<file path="src/rtl/arf_sequencer.sv">
// arf_sequencer: expands one ARF operation request into 1-3 control steps.
// Ports: Clock/Reset, ReqValid/ReqOp/ReqReady handshake, Done, ARF_* selects,
// MemAddrValid/MemWrite strobe qualifiers, OpCount completed-op counter.
module arf_sequencer #(
  parameter int CNT_W = 8
) (
  input  logic             Clock,
  input  logic             Reset,
  input  logic             ReqValid,
  input  logic [2:0]       ReqOp,
  output logic             ReqReady,
  output logic             Done,
  output logic [2:0]       ARF_FunSel,
  output logic [2:0]       ARF_RegSel,
  output logic [1:0]       ARF_OutCSel,
  output logic [1:0]       ARF_OutDSel,
  output logic             MemAddrValid,
  output logic             MemWrite,
  output logic [CNT_W-1:0] OpCount
);

  localparam logic [2:0] OP_NOP    = 3'b000;
  localparam logic [2:0] OP_FETCH  = 3'b001;
  localparam logic [2:0] OP_PUSH   = 3'b010;
  localparam logic [2:0] OP_POP    = 3'b011;
  localparam logic [2:0] OP_JUMP   = 3'b100;
  localparam logic [2:0] OP_LDAR   = 3'b101;
  localparam logic [2:0] OP_CALL   = 3'b110;
  localparam logic [2:0] OP_CLRALL = 3'b111;

  localparam logic [2:0] FS_DEC = 3'b000;
  localparam logic [2:0] FS_INC = 3'b001;
  localparam logic [2:0] FS_LD  = 3'b010;
  localparam logic [2:0] FS_CLR = 3'b011;

  // RegSel enables are active-low: bit2=PC, bit1=AR, bit0=SP.
  localparam logic [2:0] RS_NONE = 3'b111;
  localparam logic [2:0] RS_PC   = 3'b011;
  localparam logic [2:0] RS_AR   = 3'b101;
  localparam logic [2:0] RS_SP   = 3'b110;
  localparam logic [2:0] RS_ALL  = 3'b000;

  localparam logic [1:0] SEL_PC = 2'b00;
  localparam logic [1:0] SEL_SP = 2'b11;

  typedef enum logic [1:0] {
    IDLE = 2'd0,
    S1   = 2'd1,
    S2   = 2'd2,
    S3   = 2'd3
  } state_t;

  state_t     state;
  state_t     state_nxt;
  logic [2:0] op_q;
  logic       accept;
  logic       last_step;

  assign accept = ReqValid && (state == IDLE);

  // State register; the op is only captured on accept so it stays
  // stable for the whole sequence regardless of ReqOp activity.
  always_ff @(posedge Clock or posedge Reset) begin
    if (Reset) begin
      state <= IDLE;
      op_q  <= OP_NOP;
    end else begin
      state <= state_nxt;
      if (accept) begin
        op_q <= ReqOp;
      end
    end
  end

  // Which step is the final one for the latched op.
  always_comb begin
    last_step = 1'b0;
    unique case (state)
      IDLE: last_step = 1'b0;
      S1: begin
        unique case (op_q)
          OP_NOP, OP_JUMP,
          OP_LDAR, OP_CLRALL: last_step = 1'b1;
          default:            last_step = 1'b0;
        endcase
      end
      S2:      last_step = (op_q != OP_CALL);
      S3:      last_step = 1'b1;
      default: last_step = 1'b0;
    endcase
  end

  // Next-state logic.
  always_comb begin
    state_nxt = state;
    unique case (state)
      IDLE:    state_nxt = accept ? S1 : IDLE;
      S1:      state_nxt = last_step ? IDLE : S2;
      S2:      state_nxt = last_step ? IDLE : S3;
      S3:      state_nxt = IDLE;
      default: state_nxt = IDLE;
    endcase
  end

  // Moore output decode from state and latched op.
  always_comb begin
    ReqReady     = (state == IDLE);
    Done         = last_step;
    ARF_FunSel   = FS_DEC;
    ARF_RegSel   = RS_NONE;
    ARF_OutCSel  = SEL_PC;
    ARF_OutDSel  = SEL_PC;
    MemAddrValid = 1'b0;
    MemWrite     = 1'b0;
    unique case (state)
      IDLE: begin
      end
      S1: begin
        unique case (op_q)
          OP_NOP: begin
          end
          OP_FETCH: begin
            ARF_OutDSel  = SEL_PC;
            MemAddrValid = 1'b1;
          end
          OP_PUSH: begin
            ARF_OutDSel  = SEL_SP;
            MemAddrValid = 1'b1;
            MemWrite     = 1'b1;
          end
          OP_POP: begin
            ARF_RegSel = RS_SP;
            ARF_FunSel = FS_INC;
          end
          OP_JUMP: begin
            ARF_RegSel = RS_PC;
            ARF_FunSel = FS_LD;
          end
          OP_LDAR: begin
            ARF_RegSel = RS_AR;
            ARF_FunSel = FS_LD;
          end
          OP_CALL: begin
            // Return address (PC on OutC) written to the stack slot.
            ARF_OutCSel  = SEL_PC;
            ARF_OutDSel  = SEL_SP;
            MemAddrValid = 1'b1;
            MemWrite     = 1'b1;
          end
          OP_CLRALL: begin
            ARF_RegSel = RS_ALL;
            ARF_FunSel = FS_CLR;
          end
          default: begin
          end
        endcase
      end
      S2: begin
        unique case (op_q)
          OP_FETCH: begin
            ARF_RegSel = RS_PC;
            ARF_FunSel = FS_INC;
          end
          OP_PUSH, OP_CALL: begin
            ARF_RegSel = RS_SP;
            ARF_FunSel = FS_DEC;
          end
          OP_POP: begin
            ARF_OutDSel  = SEL_SP;
            MemAddrValid = 1'b1;
          end
          default: begin
          end
        endcase
      end
      S3: begin
        if (op_q == OP_CALL) begin
          ARF_RegSel = RS_PC;
          ARF_FunSel = FS_LD;
        end
      end
      default: begin
      end
    endcase
  end

  // Completed-operation counter, wraps naturally.
  always_ff @(posedge Clock or posedge Reset) begin
    if (Reset) begin
      OpCount <= '0;
    end else if (Done) begin
      OpCount <= OpCount + 1'b1;
    end
  end

endmodule
</file>
<file path="config.mk">
export PLATFORM = asap7
export DESIGN_NAME = arf_sequencer
export DESIGN_NICKNAME = d
export VERILOG_FILES = /design/src/rtl/arf_sequencer.sv
export SDC_FILE = /design/constraint.sdc
export NUM_CORES = 1
export LEC_CHECK = 0
export BUFFER_PORTS_ARGS = -buffer_cell BUFx2_ASAP7_75t_R
export CAP_MARGIN = 20
export CORE_MARGIN = 2
export CORE_UTILIZATION = 47
export CORNER = WC
export DETAILED_ROUTE_END_ITERATION = 8
export PLACE_DENSITY = 0.76
export SLEW_MARGIN = 25
export SYNTH_ARGS = -nofsm -noshare
export SYNTH_HDL_FRONTEND = slang
export SYNTH_SLANG_ARGS = --single-unit
</file>
<file path="constraint.sdc">
# times in ps, capacitances in fF
create_clock -name Clock -period 340 [get_ports Clock]
set_input_delay 68 -clock Clock [delete_from_list [all_inputs] [get_ports Clock]]
set_output_delay 68 -clock Clock [all_outputs]
set_load 5 [all_outputs]
</file>
==> results of run 1 <==
==> state kept, by name (all words and copies together) (netlist names) <==
signal / count
op_q: 3
OpCount: 8
state: 2
==> final cells by class <==
| type | count | area [sq um] | share of cell area [%] |
|---|---|---|---|
| Multi-Input combinational cell | 57 | 6.36 | 31.5 |
| Timing Repair Buffer | 63 | 5.85 | 29.0 |
| Tie cell | 16 | 0.700 | 3.47 |
| Inverter | 16 | 0.860 | 4.27 |
| Sequential cell | 13 | 4.93 | 24.4 |
| Tap cell | 36 | 1.05 | 5.21 |
| Clock buffer | 4 | 0.423 | 2.10 |
==> worst max path at each step <==
stage | cells past startpoint | endpoint | slack, ps
floorplan | 6 | OpCount[3] | -50
global placement | 6 | ARF_FunSel[1] | -50
detailed placement | 6 | ARF_FunSel[1] | -55
CTS | 6 | ARF_FunSel[1] | -113
global route | 6 | ARF_FunSel[1] | -133
finish | 6 | ARF_FunSel[1] | -122
==> kinds of logic (layout without fill, tap and decap cells) <==
group,count (synthesis),count (layout),synth area share (%)
compound gates,19,19,16.3
xor+xnor,7,7,9.24
buf+inv,25,83,13.3
flops,13,13,38.5
other cells,2,16,0.684
simple gates,31,31,21.9
==> cell usage in the layout, fill, tap and decap left out, drive strengths merged, types with 2 or more instances in the layout <==
| cell type | instances |
|---|---|
| OR4 | 2 |
| AO21 | 6 |
| AND3 | 5 |
| TIEHI | 13 |
| AND2 | 9 |
| NOR2 | 2 |
| OR3 | 10 |
| XNOR2 | 6 |
| NAND2 | 3 |
| DFFASRHQN | 13 |
| OAI21 | 3 |
| BUF | 67 |
| INV | 16 |
| TIELO | 3 |
| OA21 | 7 |
==> worst max-delay path: stages (launching register included) <==
cell	delay, ps
DFFASRHQNx1	127
INVx4	27
AND2x4	33
XNOR2x2	53
OR3x1	48
INVx2	15
BUFx6f	27
==> stage by stage <==
stage	setup slack (ps)	utilization (%)	TNS, ps
after CTS	-113	75.7	-1667
after global routing	-133	80.9	-1966
final	-122	80.9	-1753
after floorplan	-50.1	-	-462
after detailed placement	-55.1	69.1	-533
after global placement	-50.1	69.1	-469
==> where the power goes <==
group / switching, W / total [W] / internal [W]
logic: 0.000141 / 0.000302 / 0.000161
registers: 0.0000118 / 0.0000679 / 0.0000561
clock network: 0.0000124 / 0.0000291 / 0.0000167
==> routing by layer <==
metal / part of all wire, % / vias to the layer above
M1: - / 428
M5: 2.5 / 0
M2: 34 / 578
M7: 0 / -
M6: 0 / 0
M3: 52 / 81
M4: 11 / 17
==> what timing repair did <==
action,in CTS,in global routing
resized for setup,31,20
setup buffers,7,11
pin swaps,8,5
endpoints found under the setup margin,21,25
==> impl_metrics.ini, run 1 <==
[floorplanning]
die_w_um = 9.22
die_area_sq_um = 84.9
die_h_um = 9.22
initial_core_util_pct = 51.3
rows = 18
pin_count = 28
coreArea_sq_um = 24.9

[cts]
clock_latency_ps = 63
cts_hold_buf = 0
cts_tree = done
clk_path_buf_depth = 2
cts_made_buffers = 3
cts_sinks = 13
root_buffer = BUFx2
clk_pin_slew_ps = 39
h-tree-depth = 1

[setup_path]
startpoint_type = register
critPathMaxFanout = 4
r2r-start = op_q[1]
path_class = register to primary output
regToRegEndpoint = OpCount[3]
end_kind = primary output
r2r_setup_slack_ps = -98
timing.critical_path.from = op_q[1]
worstPathArrival_ps = 394
r2r_cells = 8
worstPathRequired_ps = 272

[yosys]
synth_top_area_share_pct = 38.5
synthTopCellsByCount = 14 x INVx1, 13 x DFFASRHQNx1, 10 x OR3x1, 8 x AND2x2, 7 x OA21x2
yosysMostFrequentCell = INVx1
syn_area_sq_um = 12.8
synth_flop_cell = DFFASRHQNx1
synthCells = 97
async_flop_share_pct = 100
ys_types = 26
synth_top_area_cell = DFFASRHQNx1
ys_seq_area_share_pct = 38.5
syn_area_per_cell_sq_um = 0.132
ys_seq_elements = 13
synth_area_leaders = DFFASRHQNx1 39%, OR3x1 6.8%, OA21x2 5.6%
yosysWarnings = 1

[routing]
post-route-drc-count = 0
wl_m2_um = 106
detail-route-antenna-nets = 0
m4_length_um = 36
drt_iter0_markers = 25
vias = 1104
routed_via_density = 5.39
wl_um = 316
first_pass_iters = 3
wl_m3_um = 165
wire_per_inst_um = 1.54

[hold_path]
hold_end = op_q[2]
whs_path_depth = 2
hold_path_class = input pin to register
hp-start = ReqOp[2]

[timing]
min_period_ps = 462
final-setup-viol-count = 19
post-route-period-util_pct = 136
finalHoldViolCount = 0
timing.fmax_ghz = 2.17
grt_setup_unrepaired = yes
timing.hold.ws_ps = 33.9
timing.final.ws_setup_ps = -122
skew_ps = 5.10
slew_viol_final = 0
relSlewSlack_pct = 47.1
worst_slew_pin_slew_ps = 169

[pwr]
total_power_w = 0.000399
ir_drop_v = 0.00943
powerDensity_nw_per_um2 = 19800
power_leakage_nw = 252

[placed_design]
numPortBuffers = 24
dp.cells = 184
gp_congestion = 0.495
hpwl_um = 230
placed_area_sq_um = 17.2

[global_route]
grt_pass1_vias = 1036
use_m2_pct = 8.03
grt_overflow = 0
grt_max_degree = 14
busiest_layer = M3
grt_use_total_pct = 4.31
m3_usage_pct = 9.33
grt_pass1_wl_um = 485
grtUsagem4_pct = 2.16

[final_layout]
nFillCells = 110
fin_nets = 176
layout-drive-gt1-share_pct = 56.2
area_growth_pct = 57.7
fin_cells = 205
final_area_sq_um = 20.2
n_antenna_cell = 0

[run_status]
failed_checks = negative setup slack
status = finished, violations left

[job]
cap_violations = 0
Note: power is estimated with default switching activity, not from simulation.
==> inputs of run 2 (changes only) <==
--- a/config.mk
+++ b/config.mk
@@ -8,10 +8,9 @@
 export BUFFER_PORTS_ARGS = -buffer_cell BUFx2_ASAP7_75t_R
 export CAP_MARGIN = 20
 export CORE_MARGIN = 2
-export CORE_UTILIZATION = 47
+export CORE_UTILIZATION = 36
 export CORNER = WC
 export DETAILED_ROUTE_END_ITERATION = 8
-export PLACE_DENSITY = 0.76
 export SLEW_MARGIN = 25
 export SYNTH_ARGS = -nofsm -noshare
 export SYNTH_HDL_FRONTEND = slang
==> run 2 against run 1 <==
  * The run still ends with negative setup slack unresolved
  * Sequential cell count is the same
  * Critical path depth is the same
  * Sequential share of layout area shrank 0.16 points
  * First-iteration DRC count shrank 84%
  * Non-clock buffer count grew 1
  * Clock skew shrank 0.47 ps
  * Combinational power grew 1%
  * Die area grew 17%
  * Clock-buffer cell count is the same
  * Wire length shrank 9.8%
  * Worst setup slack gained 10 ps
==> impl_metrics.ini, run 2 (synthesized netlist as in run 1, its figures left out) <==
[run_status]
status = finished, violations left
failed_checks = negative setup slack

[setup_path]
startpoint_type = register
worstPathRequired_ps = 272
end_kind = primary output
critPathMaxFanout = 4
worstPathArrival_ps = 383
path_class = register to primary output

[timing]
post-route-period-util_pct = 133
timing.final.ws_setup_ps = -111
worst_slew_pin_slew_ps = 173
skew_ps = 4.63
slew_viol_final = 0
relSlewSlack_pct = 45.9
timing.fmax_ghz = 2.21
tns_ps = -1632
grt_setup_unrepaired = yes
finalHoldViolCount = 0
final-setup-viol-count = 20
min_period_ps = 451

[final_layout]
n_antenna_cell = 0
multi_input_area_sq_um = 6.18
nFillCells = 173
top_register = OpCount
mostFrequentLayoutCells = 35 x BUFx2, 17 x BUFx3, 16 x BUFx6f
fin_nets = 177
regArea_sq_um = 4.93
layout-drive-gt1-share_pct = 56.5
largest_reg_flops = 8
fin_cells = 212
layout_commonest_cell = BUFx2
reg_top3 = OpCount x8, op_q x3, state x2
area_growth_pct = 58.7

[routing]
detail-route-antenna-nets = 0
routed_via_density = 5.10
post-route-drc-count = 0
drt_iter0_markers = 4
wire_per_inst_um = 1.34
wl_um = 285
first_pass_iters = 2
vias = 1082

[cts]
h-tree-depth = 1
clock_latency_ps = 61
cts_sinks = 13
clk_path_buf_depth = 2
clk_pin_slew_ps = 37
cts_made_buffers = 3
root_buffer = BUFx2
cts_tree = done
cts_hold_buf = 0

[pwr]
power_leakage_nw = 255
ir_drop_v = 0.00946
powerDensity_nw_per_um2 = 19400

[global_route]
grt_overflow = 0
grt_pass1_wl_um = 466
grt_use_total_pct = 3.61
grt_max_degree = 14
grt_pass1_vias = 1046

[floorplanning]
initial_core_util_pct = 38.3
die_w_um = 9.96
die_area_sq_um = 99.2
coreArea_sq_um = 33.4
die_h_um = 9.96
pin_count = 28
rows = 21

[job]
cap_violations = 0

[placed_design]
hpwl_um = 227
gp_congestion = 0.495
numPortBuffers = 24
dp.cells = 192

[hold_path]
hold_path_class = input pin to register
[run 2: path summary, 6_finish.rpt]
path / start / to / slack, ps / cells past startpoint
worst min register to register: OpCount[7] / OpCount[7] / 99 / 2
max in group asynchronous: Reset / OpCount[7] / 257 / 2
min in group asynchronous: Reset / OpCount[1] / 42 / 2
worst max register to register: op_q[1] / OpCount[3] / -96 / 8
worst min-delay path: ReqOp[0] / op_q[0] / 36 / 2
worst max-delay path: op_q[1] / ARF_FunSel[1] / -111 / 6
[run 2: critical path, stage by stage, from the launching register on]
cell and delay (ps):
DFFASRHQNx1 126, INVx4 23, AND2x4 33, XNOR2x2 52
OR3x1 46, INVx2 14, BUFx6f 27
[run 2: cell type report]
class                   instances  share of cell area, %
tie cells                      16                   3.45
inverters                      16                   4.38
multi-input cells              57                   30.5
repair buffers                 64                   30.0
well taps                      42                   6.03
clock buffers                   4                   1.44
flip-flops and latches         13                   24.3
[run 2: stage by stage]
stage	setup slack [ps]	hold WS [ps]	power (W)	utilization, %	cell area [sq um]
floorplan	-50.1	81.7	0.000249	-	13.7
global placement	-48.7	100	0.000311	52.8	17.6
detailed placement	-50.3	100	0.000313	52.8	17.6
CTS	-110	35.5	0.000388	59.9	20.0
global route	-123	33.0	0.000409	60.8	20.3
finish	-111	36.0	0.000394	60.8	20.3
[run 2: what timing repair did]
action                     CTS  global route
pin swaps                   13             4
resized for setup           42             8
hold endpoints to repair     0             0
setup buffers               14             2
setup endpoints to repair   21            23
[run 2: layer usage]
layer	routed length (um)	up-vias	global-route usage, %	share of wire (%)
M6	0	0	0	0
M4	29	19	2.38	10
M7	0	-	0	0
M1	-	430	-	-
M2	97	582	6.52	34
M3	149	51	7.69	52
M5	9	0	0.959	3.2
[run 2: power breakdown]
part	internal, W	total [W]	leakage (nW)	switching, W
Clock	0.00000927	0.0000206	3.77	0.0000113
Combinational	0.000168	0.000306	220	0.000138
Sequential	0.0000561	0.0000674	30.5	0.0000112
Total	0.000233	0.000394	255	0.000161
==> inputs of run 3 (changes only) <==
--- a/config.mk
+++ b/config.mk
@@ -5,6 +5,7 @@
 export SDC_FILE = /design/constraint.sdc
 export NUM_CORES = 1
 export LEC_CHECK = 0
+export ABC_AREA = 1
 export BUFFER_PORTS_ARGS = -buffer_cell BUFx2_ASAP7_75t_R
 export CAP_MARGIN = 20
 export CORE_MARGIN = 2
==> run 3 against run 2 <==
  * The run still ends with negative setup slack unresolved
  * Hold slack gained 7.6 ps
  * Critical endpoint is now MemAddrValid
  * Sequential cell count is the same
  * Clock-buffer cell count is the same
  * Register-to-register slack gained 33 ps
  * Sequential power grew 2%
  * Via count shrank 3.0%
==> impl_metrics.ini, run 3 <==
[run_status]
status = finished, violations left
failed_checks = negative setup slack

[final_layout]
fin_nets = 178
top_register = OpCount
largest_reg_flops = 8
mostFrequentLayoutCells = 36 x BUFx2, 15 x BUFx3, 14 x INVx1
post-route-util_pct = 61.6
area_growth_pct = 60.1
nFillCells = 188
reg_top3 = OpCount x8, op_q x3, state x2
n_antenna_cell = 0
layout-drive-gt1-share_pct = 52.0
fin_cells = 213
layout_commonest_cell = BUFx2

[setup_path]
worstPathArrival_ps = 377
cp_common_cell = AO21x2
r2r_cells = 8
end_kind = primary output
crit_chain = INVx3 > NAND2x2 > NOR2x2 > AO21x2 > AO21x2 > BUFx6f
worst_path_max_delay_cell = DFFASRHQNx1
crit_buf_inv = 2
worstPathRequired_ps = 272
path_class = register to primary output
cpPeakStageDelay_ps = 116
startpoint_type = register
path_depth = 6
critPathMaxFanout = 4
path_delay_family = flip-flops

[timing]
min_period_ps = 445
skew_ps = 3.99
post-route-period-util_pct = 131
timing.fmax_ghz = 2.25
finalHoldViolCount = 0
worst_slew_pin_slew_ps = 172
grt_setup_unrepaired = yes
tns_ps = -1366
relSlewSlack_pct = 46.1
final-setup-viol-count = 20
timing.final.ws_setup_ps = -105
slew_viol_final = 0
timing.hold.ws_ps = 43.6

[yosys]
synthCells = 100
ys_seq_elements = 13
synth_top_area_share_pct = 38.4
synthTopCellsByCount = 16 x INVx1, 13 x DFFASRHQNx1, 13 x NOR2x1, 7 x AO21x1
synth_flop_cell = DFFASRHQNx1
synth_area_leaders = DFFASRHQNx1 38%, NOR2x1 8.9%, INVx1 5.5%
yosysWarnings = 1
ys_types = 26
ys_seq_area_share_pct = 38.4
synth_top_area_cell = DFFASRHQNx1
syn_area_sq_um = 12.8
async_flop_share_pct = 100
yosysMostFrequentCell = INVx1
syn_area_per_cell_sq_um = 0.128

[hold_path]
hold_path_class = input pin to async pin

[placed_design]
dp.cells = 198
post-place-ws_ps = -39.9
hpwl_um = 226
gp_congestion = 0.476
numPortBuffers = 24

[routing]
drt_iter0_markers = 13
detail-route-antenna-nets = 0
post-route-drc-count = 0
wire_per_inst_um = 1.30
first_pass_iters = 3
routed_via_density = 4.92
wl_um = 276
vias = 1049

[global_route]
grt_max_degree = 14
grt_overflow = 0
grt_use_total_pct = 3.66
grt_pass1_vias = 1032
grt_pass1_wl_um = 475

[cts]
cts_made_buffers = 3
clk_pin_slew_ps = 35
cts_sinks = 13
cts_tree = done
root_buffer = BUFx2
clock_latency_ps = 61
clk_path_buf_depth = 2
cts_hold_buf = 0
h-tree-depth = 1

[pwr]
power_leakage_nw = 256
ir_drop_v = 0.0108
powerDensity_nw_per_um2 = 18500

[floorplanning]
die_area_sq_um = 99.4
pin_count = 28
die_w_um = 9.97
initial_core_util_pct = 38.4
rows = 21
coreArea_sq_um = 33.4
die_h_um = 9.97

[job]
cap_violations = 0
[run 3: cells by family (layout without fill, tap and decap cells)]
group	Yosys count	in the layout	synth area share [%]
buf+inv	26	83	12.7
flops	13	13	38.4
simple gates	35	35	26.5
xor+xnor	3	3	3.75
other cells	2	16	0.682
compound gates	21	21	18.0
[run 3: final timing paths]
| check | startpoint | endpoint | slack, ps |
|---|---|---|---|
| min in group Clock | ReqOp[0] | op_q[0] | 52 |
| worst max register to register | op_q[1] | OpCount[0] | -63 |
| worst min-delay path | Reset | OpCount[7] | 44 |
| max in group asynchronous | Reset | OpCount[2] | 257 |
| worst max-delay path | op_q[1] | MemAddrValid | -105 |
| worst min register to register | OpCount[6] | OpCount[6] | 108 |
[run 3: per-layer routing]
layer / GRT usage, % / up-vias / wire [um]
M6: 0 / 0 / 0
M2: 6.63 / 558 / 97
M3: 8.22 / 41 / 150
M1: - / 431 / -
M5: 1.04 / 0 / 7
M7: 0 / - / 0
M4: 1.79 / 19 / 20
[run 3: cell type report]
type                    instances  area [sq um]  area share [%]
flip-flops and latches         13          4.93            24.0
multi-input cells              59          6.60            32.2
inverters                      18         0.875            4.26
well taps                      42          1.22            5.96
clock buffers                   4         0.292            1.42
tie cells                      16         0.700            3.41
repair buffers                 61          5.92            28.8
[run 3: power breakdown]
group / total, W / switching (W) / internal, W
clock network: 0.0000202 / 0.0000110 / 0.00000927
logic: 0.000292 / 0.000146 / 0.000145
registers: 0.0000690 / 0.0000142 / 0.0000548
total: 0.000381 / 0.000171 / 0.000209
[run 3: stage by stage]
| stage | power [W] | instance area (sq um) |
|---|---|---|
| final | 0.000381 | 20.5 |
| after CTS | 0.000363 | 19.7 |
| after global placement | 0.000295 | 17.7 |
| after global routing | 0.000396 | 20.5 |
| after floorplan | 0.000237 | 13.5 |
| after detailed placement | 0.000296 | 17.7 |
[run 3: what timing repair did]
action | 4_1_cts | 5_1_grt
resized for setup | 42 | 14
setup buffers | 8 | 5
pin swaps | 6 | 6
endpoints found under the setup margin | 19 | 27
